`config.mk`:
```
export PLATFORM = ihp-sg13g2
export DESIGN_NAME = serial_addsub_ctrl
export DESIGN_NICKNAME = d
export VERILOG_FILES = /design/src/rtl/alu_pkg.sv /design/src/rtl/nibble_addsub.sv /design/src/rtl/serial_addsub_ctrl.sv
export SDC_FILE = /design/constraint.sdc
export NUM_CORES = 1
export LEC_CHECK = 0
export BUFFER_PORTS_ARGS = -buffer_cell sg13g2_buf_2
export CAP_MARGIN = 20
export CORE_UTILIZATION = 49
export CTS_BUF_LIST = sg13g2_buf_8
export DETAILED_ROUTE_END_ITERATION = 6
export GPL_ROUTABILITY_DRIVEN = 1
export GPL_TIMING_DRIVEN = 0
export PLACE_DENSITY = 0.78
export SKIP_CTS_REPAIR_TIMING = 1
export SLEW_MARGIN = 25
export SYNTH_ARGS = -nofsm -noshare
export SYNTH_HDL_FRONTEND = slang
export SYNTH_SLANG_ARGS = --single-unit
```
`constraint.sdc`:
```
create_clock -name clk -period 1.9 [get_ports clk]
set_clock_uncertainty 0.05 [all_clocks]
set_input_delay 0.19 -clock clk [delete_from_list [all_inputs] [get_ports clk]]
set_output_delay 0.19 -clock clk [all_outputs]
set_load 0.01 [all_outputs]
```
`src/rtl/alu_pkg.sv`:
```
// Shared ALU definitions: sequencer state encoding, nibble count, saturation limits.
// Pure declarations; no latency and no flow control of its own.
// Imported by the serial add/sub controller.
package alu_pkg;

    localparam int NIBBLES = 4;

    localparam logic [15:0] SAT_MAX = 16'h7FFF;
    localparam logic [15:0] SAT_MIN = 16'h8000;

    typedef enum logic [1:0] {
        IDLE = 2'd0,
        CALC = 2'd1,
        DONE = 2'd2
    } state_t;

    // On signed overflow the true result carries the sign of operand A.
    function automatic logic [15:0] sat_limit(input logic a_sign);
        return a_sign ? SAT_MIN : SAT_MAX;
    endfunction

endpackage

```
`src/rtl/nibble_addsub.sv`:
```
// 4-bit ripple add slice; b is pre-inverted by the caller for subtraction.
// Combinational, zero latency; no handshake.
// Exposes the carry into the top bit so the caller can detect signed overflow.
module nibble_addsub (
    input  logic [3:0] a,
    input  logic [3:0] b,
    input  logic       cin,
    output logic [3:0] sum,
    output logic       cout,
    output logic       c3
);

    logic [4:0] w_c;

    always_comb begin
        w_c    = '0;
        sum    = '0;
        w_c[0] = cin;
        for (int i = 0; i < 4; i++) begin
            sum[i]   = a[i] ^ b[i] ^ w_c[i];
            w_c[i+1] = (a[i] & b[i]) | (a[i] & w_c[i]) | (b[i] & w_c[i]);
        end
    end

    assign cout = w_c[4];
    assign c3   = w_c[3];

endmodule

```
`src/rtl/serial_addsub_ctrl.sv`:
```
// 16-bit signed add/sub computed one nibble per cycle through a single 4-bit slice.
// Latency 5 cycles from accepted start to the done pulse; one op per 5 cycles.
// start is honoured only while ready; starts during busy are ignored.
import alu_pkg::*;

module serial_addsub_ctrl #(
    parameter int WIDTH = 16,
    parameter int NIB   = 4
) (
    input  logic             clk,
    input  logic             rst,
    input  logic             start,
    input  logic [WIDTH-1:0] A,
    input  logic [WIDTH-1:0] B,
    input  logic             sub,
    input  logic             sat,
    output logic             ready,
    output logic             busy,
    output logic             done,
    output logic [WIDTH-1:0] Sum,
    output logic             Ovfl
);

    state_t           r_state;
    state_t           w_state_nxt;

    logic [WIDTH-1:0] r_a;
    logic [WIDTH-1:0] r_b;
    logic             r_sub;
    logic             r_sat;
    logic [1:0]       r_idx;
    logic             r_carry;
    logic [WIDTH-1:0] r_acc;
    logic [WIDTH-1:0] r_sum;
    logic             r_ovfl;
    logic             r_busy;
    logic             r_done;

    logic             w_ready;
    logic             w_accept;
    logic             w_last;
    logic [NIB-1:0]   w_slice_a;
    logic [NIB-1:0]   w_slice_b;
    logic [NIB-1:0]   w_slice_sum;
    logic             w_slice_cout;
    logic             w_slice_c3;
    logic             w_ovf;
    logic [WIDTH-1:0] w_acc_final;

    assign w_ready  = (r_state == IDLE) || (r_state == DONE);
    assign w_accept = start && w_ready;
    assign w_last   = (r_idx == 2'(NIBBLES - 1));

    assign w_slice_a = r_a[r_idx*NIB +: NIB];
    assign w_slice_b = r_b[r_idx*NIB +: NIB] ^ {NIB{r_sub}};

    nibble_addsub u_slice (
        .a    (w_slice_a),
        .b    (w_slice_b),
        .cin  (r_carry),
        .sum  (w_slice_sum),
        .cout (w_slice_cout),
        .c3   (w_slice_c3)
    );

    // Only meaningful on the top nibble, where c3/cout straddle bit 15.
    assign w_ovf = w_slice_c3 ^ w_slice_cout;

    always_comb begin
        w_acc_final                = r_acc;
        w_acc_final[WIDTH-1 -: NIB] = w_slice_sum;
    end

    always_comb begin
        w_state_nxt = r_state;
        case (r_state)
            IDLE:    if (start) w_state_nxt = CALC;
            CALC:    if (w_last) w_state_nxt = DONE;
            DONE:    w_state_nxt = start ? CALC : IDLE;
            default: w_state_nxt = IDLE;
        endcase
    end

    always_ff @(posedge clk or posedge rst) begin
        if (rst) begin
            r_state <= IDLE;
            r_busy  <= 1'b0;
            r_done  <= 1'b0;
        end else begin
            r_state <= w_state_nxt;
            r_busy  <= (w_state_nxt == CALC);
            r_done  <= (w_state_nxt == DONE);
        end
    end

    always_ff @(posedge clk or posedge rst) begin
        if (rst) begin
            r_a     <= '0;
            r_b     <= '0;
            r_sub   <= 1'b0;
            r_sat   <= 1'b0;
            r_idx   <= '0;
            r_carry <= 1'b0;
            r_acc   <= '0;
            r_sum   <= '0;
            r_ovfl  <= 1'b0;
        end else if (w_accept) begin
            r_a     <= A;
            r_b     <= B;
            r_sub   <= sub;
            r_sat   <= sat;
            r_idx   <= '0;
            r_carry <= sub;
            r_acc   <= '0;
        end else if (r_state == CALC) begin
            r_acc[r_idx*NIB +: NIB] <= w_slice_sum;
            r_carry                 <= w_slice_cout;
            r_idx                   <= r_idx + 2'd1;
            // Visible result is updated only once the final nibble is known.
            if (w_last) begin
                r_ovfl <= w_ovf;
                r_sum  <= (r_sat && w_ovf) ? sat_limit(r_a[WIDTH-1]) : w_acc_final;
            end
        end
    end

    assign ready = w_ready;
    assign busy  = r_busy;
    assign done  = r_done;
    assign Sum   = r_sum;
    assign Ovfl  = r_ovfl;

endmodule

```
==> metrics, run 1 <==
status complete, but fails checks; failing checks max-fanout violations, negative setup slack; DRT Metal2 WL 6.36 mm; largest area contributor in the netlist dfrbpq_1; post-route cell area 7790 µm²; Die Y 147 µm; fillcell total 594; Rows 29; Skew-Pair Late Insertion Delay 0.23 ns; CP delay by family, top buffers and inverters; Crit. End Element flip-flop; Worst Path Arrival 2.08 ns; pin count of the biggest net entering global routing 17; Max Buffers Root-to-Sink 2; 1st-pass router iterations 4; Placed Instances 391; Pins Over Slew Limit 0; Fin. Hold Viols 0; Clock transition at path regs 0.03 ns; overflow left after global routing 0; DIE AREA 21600 µm²; syn avg cell area 20.0 µm²; Unique masters post-synth 31; first-pass GRT wire length 17.3 mm; Clock Root Buffer buf_8; antenna violations before repair 0; post-synth top area share 0.542; Worst Path Class, Setup reg -> reg; final worst slack -0.137 ns; R2R Setup Slk -0.14 ns; worst path bufs/invs 8; Worst Hold End r_a[15]; Hold Crit Depth 3; Tightest Pin Transition 0.275 ns; sequential fraction of the synthesis area 0.542; # IOs 57; Num CTS Buffers 17; RSZ-0062 raised after global routing true; period utilisation layout 1.07; max-fanout violation count 1; First DRT Iteration DRCs 174; CTS tree built; Metal3 wire len 4.96 mm; Final setup viols 16; Synth Register Bits 68; non-filler cells, final 445; Routed Wire Length 11.9 mm; Metal4 routed WL 546 µm; reg-to-reg startpoint r_idx[1]; Area Overhead vs Synth 26.7%; HPWL Detailed 8.60 mm; Worst Setup Start Kind flip-flop; reg-to-reg endpoint Sum[0]; drt drc 0; Slew Limit Headroom 0.890; ant diodes 0; GRT Total Usage 0.0733; Hold Startpoint A[15]; R2R depth 16; maximum fanout along the worst path 8; detailed-route wire length per cell 26.7 µm; dpl cell area 6850 µm²; Crit-path slowest cell mux4_1; max frequency 0.491 GHz; HP Class in -> reg; effective utilization at floorplan 0.504; Core Region 12200 µm²; NumNets Final 472; CTS sink cnt 68; die width 147 µm; share of cells above drive strength 1 0.238; Tapcell Cnt 0; DR vias/cell 6.02; Max Cap Viol 0; Routed Antenna Nets 0; synth warn 1; port buffer count 56; Synth area leaders dfrbpq_1 (54%), mux2_1 (9.7%), mux4_1 (5.0%), o21ai_1 (3.5%), a22oi_1 (3.0%); Top cell by count, worst path buf_16; sequence of cells on the critical path buf_8, buf_16, buf_16, mux4_1, buf_1, buf_1, or2_1, a22oi_1, a21o_1, nor2_2, a21o_2, buf_16, a21oi_2, buf_8, buf_16, a22oi_1; Period minus WS final 2.04 ns; CP required 1.94 ns; DR vias 2678; Crit path largest cell delay 0.25 ns; H-Tree Depth 4; placer congestion estimate 0.503; Cells after Synth 308; vias in the first global route 2633; Synth Cell Area 6150 µm²; Syn Nets 345
synth_stat cells (all sizes together):
cell and instances:
dfrbpq 68, mux2 33, inv 27, o21ai 24, a22oi 17, buf 17, nand2b 17, nand2 14
nor2 13, a21o 11, nand3 11, and2 9, xnor2 9, mux4 8, a21oi 6, nor2b 6
nor3 5, nor4 5, a221oi 3, or2 2, or3 1, or4 1, xor2 1
through the flow:
stage	util	hold WS (ns)	setup WS, ns	setup TNS [ns]
final	0.638	0.0785	-0.137	-1.66
after global placement	0.545	0.222	-0.123	-7.79
after CTS	0.600	0.0668	-0.799	-12.36
after detailed placement	0.562	0.226	-0.785	-12.05
after global routing	0.638	0.0672	-0.252	-3.59
after floorplan	-	0.217	0.193	0
area by class of cell:
cell class	instances	area, µm²	area share
plain buffers	16	230	0.0296
clock buffers	17	401	0.0515
clock inverters	12	65.3	0.00838
inverters	27	147	0.0189
multi-input cells	196	2490	0.320
flip-flops and latches	68	3330	0.428
repair buffers	109	1120	0.144
per-layer routing:
metal   part of all wire  up-vias  global-route usage
Metal5                 0        -                   0
Metal4             0.046        0                   0
Metal3              0.42       88               0.110
Metal2              0.54     1188               0.194
Metal1                 -     1402                   -
worst register-to-register path, stage delays in order, from the launching register on:
cell and delay [ns]:
dfrbpq_2 0.19, buf_8 0.07, buf_16 0.06, buf_16 0.07, mux4_1 0.26, buf_1 0.10
buf_1 0.08, or2_1 0.12, a22oi_1 0.09, a21o_1 0.16, nor2_2 0.04, a21o_2 0.17
buf_16 0.09, a21oi_2 0.11, buf_8 0.12, buf_16 0.07, a22oi_1 0.05
sequential cells by signal, summed over array words and instances, names as in the netlist, 2 cells and up:
name,cells
r_idx,2
Sum,16
r_a,16
r_b,16
r_acc,12
worst max-delay path by stage:
stage | from | end | cells after the start
floorplan | r_idx[1] | Sum[1] | 12
global placement | rst | r_a[6] | 2
detailed placement | r_idx[1] | Sum[5] | 17
CTS | r_idx[1] | Sum[1] | 17
global route | r_idx[1] | Sum[2] | 16
finish | r_idx[1] | Sum[0] | 16
placed cells by master (no fill, tap or decap), types with 4 or more instances in the layout:
master / synthesis / layout
buf_2: 3 / 59
and2_1: 9 / 9
buf_8: 3 / 22
dfrbpq_1: 68 / 66
a21oi_1: 5 / 5
nand2b_1: 17 / 17
mux4_1: 8 / 8
xnor2_1: 9 / 9
nor2_1: 13 / 8
buf_4: 2 / 4
inv_1: 27 / 39
buf_16: 1 / 6
o21ai_1: 24 / 24
nand2_1: 14 / 14
buf_1: 8 / 51
nand3_1: 11 / 11
a22oi_1: 17 / 17
nor2_2: 0 / 5
nor3_1: 5 / 5
a21o_1: 10 / 10
mux2_1: 33 / 33
kinds of logic after synthesis:
family | Yosys count | share of synthesized area
AOI/OAI and AO/OA | 61 | 0.105
xor gates and xnor gates | 10 | 0.0236
buffers and inverters | 44 | 0.0614
DFF | 68 | 0.542
muxes | 41 | 0.147
and+or+nand+nor | 84 | 0.121
Power of run 1 is not shown: default switching activity piles up to over one toggle a cycle in this logic, so the estimate is an artifact.
==> run 2, diff against run 1 <==
--- a/config.mk
+++ b/config.mk
@@ -7,12 +7,14 @@
 export LEC_CHECK = 0
 export BUFFER_PORTS_ARGS = -buffer_cell sg13g2_buf_2
 export CAP_MARGIN = 20
-export CORE_UTILIZATION = 49
+export CELL_PAD_IN_SITES_DETAIL_PLACEMENT = 2
+export CELL_PAD_IN_SITES_GLOBAL_PLACEMENT = 2
+export CORE_UTILIZATION = 40
 export CTS_BUF_LIST = sg13g2_buf_8
 export DETAILED_ROUTE_END_ITERATION = 6
 export GPL_ROUTABILITY_DRIVEN = 1
 export GPL_TIMING_DRIVEN = 0
-export PLACE_DENSITY = 0.78
+export PLACE_DENSITY_LB_ADDON = 0.1
 export SKIP_CTS_REPAIR_TIMING = 1
 export SLEW_MARGIN = 25
 export SYNTH_ARGS = -nofsm -noshare
==> run 2 against run 1 <==
The flow still finishes with violations (max-fanout violations, negative setup slack). Flip-flop and latch count is the same. Setup slack gained 0.016 ns. Highest routed layer unchanged. Hold slack lost 0.0021 ns. Die area grew 17%. Critical path type unchanged. Clock-buffer cell count is the same. Cell count is the same. First-iteration DRC count shrank 37%. Via count shrank 0.82%. Core utilization shrank 12 points. Wire length grew 15%. Critical path depth shrank 2. Non-clock buffer count is the same.
==> metrics, run 2 (synthesized netlist as in run 1, its figures left out) <==
status complete, but fails checks (unchanged); failing checks max-fanout violations, negative setup slack (unchanged); drt drc 0 (unchanged); CTS sink cnt 68 (unchanged); Slew Limit Headroom 0.886 (was 0.890); Metal4 routed WL 52 µm (was 546 µm); Crit path depth 14 (was 16); Clock transition at path regs 0.03 ns (about the same); reg-to-reg startpoint r_idx[1] (unchanged); post-route cell area 7730 µm² (was 7790 µm²); period utilisation layout 1.06 (was 1.07); reg-to-reg endpoint Sum[3] (was Sum[0]); worst path bufs/invs 6 (was 8); Crit. End Element flip-flop (unchanged); fillcell total 897 (was 594); Metal3 wire len 5.63 mm (was 4.96 mm); pin count of the biggest net entering global routing 17 (unchanged); port buffer count 56 (unchanged); # IOs 57 (unchanged); Max Cap Viol 0 (unchanged); dpl cell area 6850 µm² (unchanged); most frequent cells in the layout dfrbpq_1 (66), buf_2 (61), buf_1 (49), inv_1 (38), mux2_1 (33) (was dfrbpq_1 (66), buf_2 (59), buf_1 (51), inv_1 (39), mux2_1 (33)); maximum fanout along the worst path 8 (unchanged); Clock Root Buffer buf_8 (unchanged); Crit path largest cell delay 0.30 ns (was 0.25 ns); sequence of cells on the critical path buf_8, buf_2, mux4_1, nor2b_2, o21ai_1, a22oi_1, or2_1, buf_4, a21o_2, buf_8, a21oi_2, buf_8, buf_16, a22oi_1 (was buf_8, buf_16, buf_16, mux4_1, buf_1, buf_1, or2_1, a22oi_1, a21o_1, nor2_2, a21o_2, buf_16, a21oi_2, buf_8, buf_16, a22oi_1); Routed Antenna Nets 0 (unchanged); H-Tree Depth 4 (unchanged); Crit. Startpoint r_idx[1] (unchanged); HP Class in -> reg (unchanged); 1st-pass router iterations 4 (unchanged); NumNets Final 472 (unchanged); Final setup viols 15 (was 16); detailed-route wire length per cell 30.6 µm (was 26.7 µm); Num CTS Buffers 17 (unchanged); overflow left after global routing 0 (unchanged); die width 159 µm (was 147 µm); CP required 1.95 ns (was 1.94 ns); Worst Path Class, Setup reg -> reg (unchanged); Worst Setup Start Kind flip-flop (unchanged); Die Y 159 µm (was 147 µm); antenna violations before repair 0 (unchanged); DR vias/cell 5.97 (was 6.02); Hold Startpoint sat (was A[15]); effective utilization at floorplan 0.412 (was 0.504); Rows 32 (was 29); max-fanout violation count 1 (unchanged); Crit-path slowest cell mux4_1 (unchanged); Tightest Pin Transition 0.287 ns (was 0.275 ns); final worst slack -0.121 ns (was -0.137 ns); first-pass GRT wire length 21.0 mm (was 17.3 mm); DR vias 2656 (was 2678); TNS Setup -1.41 ns (was -1.66 ns); Max Buffers Root-to-Sink 2 (unchanged); share of cells above drive strength 1 0.249 (was 0.238); DIE AREA 25300 µm² (was 21600 µm²); Tapcell Cnt 0 (unchanged); ant diodes 0 (unchanged); CP delay by family, top buffers and inverters (unchanged); GRT Total Usage 0.0744 (was 0.0733); Core Region 14900 µm² (was 12200 µm²); Top cell by count, worst path buf_8 (was buf_16); CTS tree built (unchanged); placer congestion estimate 0.488 (was 0.503); Pins Over Slew Limit 0 (unchanged); Routed Wire Length 13.6 mm (was 11.9 mm); R2R depth 14 (was 16); vias in the first global route 2994 (was 2633); Area Overhead vs Synth 25.7% (was 26.7%); Period minus WS final 2.02 ns (was 2.04 ns); commonest non-fill, non-tap cell in the layout dfrbpq_1 (unchanged); First DRT Iteration DRCs 110 (was 174); R2R Setup Slk -0.12 ns (was -0.14 ns); RSZ-0062 raised after global routing true (unchanged); Fin. Hold Viols 0 (unchanged); Worst Path Arrival 2.07 ns (was 2.08 ns); Skew-Pair Late Insertion Delay 0.23 ns (about the same); Hold Crit Depth 3 (unchanged); crit path to Sum[3] (was Sum[0]); HPWL Detailed 10.2 mm (was 8.60 mm); DRT Metal2 WL 7.93 mm (was 6.36 mm); max frequency 0.495 GHz (was 0.491 GHz)
[run 2: cell count changes in the layout (fill, tap and decap cells not counted), moves of 2 or more]
cell	delta
buf_8	+2
buf_16	-3
buf_2	+2
buf_1	-2
[run 2: worst min-delay path by stage]
stage | endpoint | slack (ns)
final | r_sat | 0.08
after global routing | r_sat | 0.07
after CTS | r_sat | 0.06
after detailed placement | r_acc[1] | 0.23
after global placement | Ovfl | 0.22
after floorplan | r_acc[10] | 0.22
[run 2: cell type report]
type,count,area (µm²),share of cell area
Buffer,16,230,0.0298
Clock buffer,17,401,0.0519
Clock inverter,12,65.3,0.00845
Inverter,27,149,0.0192
Multi-Input combinational cell,196,2500,0.323
Sequential cell,68,3330,0.431
Timing Repair Buffer,109,1050,0.136
[run 2: worst register-to-register path, stage delays in order, from the launching register on]
cell and delay (ns):
dfrbpq_2 0.19, buf_8 0.07, buf_2 0.11, mux4_1 0.30, nor2b_2 0.12, o21ai_1 0.09
a22oi_1 0.11, or2_1 0.13, buf_4 0.09, a21o_2 0.17, buf_8 0.09, a21oi_2 0.12
buf_8 0.12, buf_16 0.07, a22oi_1 0.05
[run 2: stage by stage]
| step | utilization | hold WS [ns] | setup WS, ns | instances |
|---|---|---|---|---|
| floorplan | - | 0.217 | 0.193 | 308 |
| finish | 0.518 | 0.0765 | -0.121 | 445 |
| detailed placement | 0.459 | 0.232 | -0.853 | 391 |
| CTS | 0.491 | 0.0614 | -0.862 | 420 |
| global route | 0.518 | 0.0659 | -0.274 | 445 |
| global placement | 0.446 | 0.224 | -0.258 | 364 |
[run 2: metal layers]
layer   GRT usage  vias up  share of wire
Metal3      0.113       11           0.41
Metal1          -     1410              -
Metal2      0.194     1235           0.58
Metal4          0        0         0.0038
Metal5          0        -              0
Power of run 2 is left out for the same reason.
==> run 3, diff against run 2 <==
--- a/config.mk
+++ b/config.mk
@@ -14,7 +14,7 @@
 export DETAILED_ROUTE_END_ITERATION = 6
 export GPL_ROUTABILITY_DRIVEN = 1
 export GPL_TIMING_DRIVEN = 0
-export PLACE_DENSITY_LB_ADDON = 0.1
+export PLACE_DENSITY = 0.8
 export SKIP_CTS_REPAIR_TIMING = 1
 export SLEW_MARGIN = 25
 export SYNTH_ARGS = -nofsm -noshare
==> run 3 against run 2 <==
Maximum frequency is 3.9% lower. Critical path type unchanged. Flip-flop and latch count stayed put. Cell area up 0.89%. Register-to-register slack worse by 0.08 ns. Highest routed layer unchanged. Via count up 3.3%. The run still ends with max-fanout violations, negative setup slack unresolved. Hold slack better by 0.016 ns. First-iteration DRC count grew 7.3%. Core utilization grew 0.46 points. Non-clock buffer count decreased by 4. Critical endpoint is now Sum[0]. Setup slack worse by 0.081 ns.
==> metrics, run 3 (synthesized netlist as in run 1, its figures left out) <==
status complete, but fails checks (unchanged); failing checks max-fanout violations, negative setup slack (unchanged); Rows 32 (unchanged); Skew-Pair Late Insertion Delay 0.23 ns (about the same); antenna violations before repair 0 (unchanged); reg-to-reg endpoint Sum[0] (was Sum[3]); Final Hold Slack 0.0920 ns (was 0.0765 ns); drt drc 0 (unchanged); Die Y 159 µm (unchanged); reg-to-reg startpoint r_idx[1] (unchanged); dpl ws -0.860 ns (was -0.853 ns); Worst Path Arrival 2.15 ns (was 2.07 ns); Placed Instances 391 (unchanged); First DRT Iteration DRCs 118 (was 110); CP required 1.94 ns (was 1.95 ns); Final setup viols 19 (was 15); Period minus WS final 2.10 ns (was 2.02 ns); Worst Setup Start Kind flip-flop (unchanged); max frequency 0.476 GHz (was 0.495 GHz); Crit. End Element flip-flop (unchanged); R2R depth 14 (unchanged); DIE AREA 25300 µm² (unchanged); Worst Hold End r_sat (unchanged); Crit-path slowest cell mux4_1 (unchanged); most frequent cells in the layout dfrbpq_1 (66), buf_2 (58), buf_1 (46), inv_1 (38), mux2_1 (33) (was dfrbpq_1 (66), buf_2 (61), buf_1 (49), inv_1 (38), mux2_1 (33)); pin count of the biggest net entering global routing 17 (unchanged); H-Tree Depth 4 (unchanged); post-route cell area 7800 µm² (was 7730 µm²); Tapcell Cnt 0 (unchanged); Pins Over Slew Limit 0 (unchanged); sequence of cells on the critical path buf_8, buf_16, buf_16, mux4_1, o21ai_1, a22oi_1, or2_1, buf_4, a21o_2, buf_16, a21oi_2, buf_8, buf_16, a22oi_1 (was buf_8, buf_2, mux4_1, nor2b_2, o21ai_1, a22oi_1, or2_1, buf_4, a21o_2, buf_8, a21oi_2, buf_8, buf_16, a22oi_1); Hold Crit Depth 3 (unchanged); HPWL Detailed 10.2 mm (about the same); Hold Startpoint sat (unchanged); DR vias 2743 (was 2656); port buffer count 56 (unchanged); final worst slack -0.202 ns (was -0.121 ns); first-pass GRT wire length 21.4 mm (was 21.0 mm); Core Region 14900 µm² (unchanged); Routed Wire Length 14.6 mm (was 13.6 mm); vias in the first global route 2971 (was 2994); Area Overhead vs Synth 26.8% (was 25.7%); non-filler cells, final 441 (was 445); Fin. Hold Viols 0 (unchanged); R2R Setup Slk -0.20 ns (was -0.12 ns); placer congestion estimate 0.520 (was 0.488); die width 159 µm (unchanged); share of cells above drive strength 1 0.247 (was 0.249); maximum fanout along the worst path 8 (unchanged); Clock Root Buffer buf_8 (unchanged); Tightest Pin Transition 0.276 ns (was 0.287 ns); GRT Total Usage 0.0745 (was 0.0744); Crit path largest cell delay 0.31 ns (was 0.30 ns); overflow left after global routing 0 (unchanged); effective utilization at floorplan 0.412 (unchanged); Max Cap Viol 0 (unchanged); CTS sink cnt 68 (unchanged); Slew Limit Headroom 0.890 (was 0.886); Worst Path Class, Setup reg -> reg (unchanged); max-fanout violation count 1 (unchanged); Top cell by count, worst path buf_16 (was buf_8); Max Buffers Root-to-Sink 2 (unchanged); Clock transition at path regs 0.03 ns (about the same); Routed Antenna Nets 0 (unchanged); NumNets Final 468 (was 472); CTS tree built (unchanged); Num CTS Buffers 17 (unchanged); period utilisation layout 1.11 (was 1.06); detailed-route wire length per cell 33.1 µm (was 30.6 µm); 1st-pass router iterations 4 (unchanged); ant diodes 0 (unchanged); # IOs 57 (unchanged); commonest non-fill, non-tap cell in the layout dfrbpq_1 (unchanged); RSZ-0062 raised after global routing true (unchanged); DR vias/cell 6.22 (was 5.97); HP Class in -> reg (unchanged); dpl cell area 6850 µm² (unchanged)
-- run 3: cell count changes in the layout (fill, tap and decap cells not counted), sizes merged --
| cell | before | now |
|---|---|---|
| buf | 142 | 138 |
-- run 3: worst max-delay path: cells and delay by family (launching register included) --
family	cells	cell delay [ns]
muxes	1	0.31
and+or+nand+nor	1	0.14
buffers and inverters	7	0.59
DFF	1	0.19
AOI/OAI and AO/OA	5	0.68
-- run 3: worst max path at each step --
stage,startpoint,to,slack [ns],cells past startpoint
floorplan,r_idx[1],Sum[1],0.19,12
global placement,rst,Sum[10],-0.22,2
CTS,r_idx[1],Sum[6],-0.88,17
global route,r_idx[1],Sum[0],-0.30,14
detailed placement,r_idx[1],Sum[5],-0.86,17
finish,r_idx[1],Sum[0],-0.20,14
-- run 3: area by class of cell --
cell class,count,area (µm²)
Timing Repair Buffer,105,1120
Fill cell,896,7120
Clock buffer,17,401
Sequential cell,68,3330
Buffer,16,230
Inverter,27,149
Multi-Input combinational cell,196,2490
Clock inverter,12,65.3
-- run 3: per-layer routing --
metal   wire [µm]  global-route usage  part of all wire  vias to the layer above
Metal1          -                   -                 -                     1395
Metal2       8350               0.195              0.57                     1321
Metal3       6030               0.113              0.41                       27
Metal4        231                   0             0.016                        0
Metal5          0                   0                 0                        -
-- run 3: metrics by stage --
step	utilization	setup TNS, ns
after floorplan	-	0
after global placement	0.446	-13.45
after detailed placement	0.459	-13.64
after CTS	0.491	-13.97
after global routing	0.523	-4.76
final	0.523	-2.62
Power of run 3 is left out for the same reason.
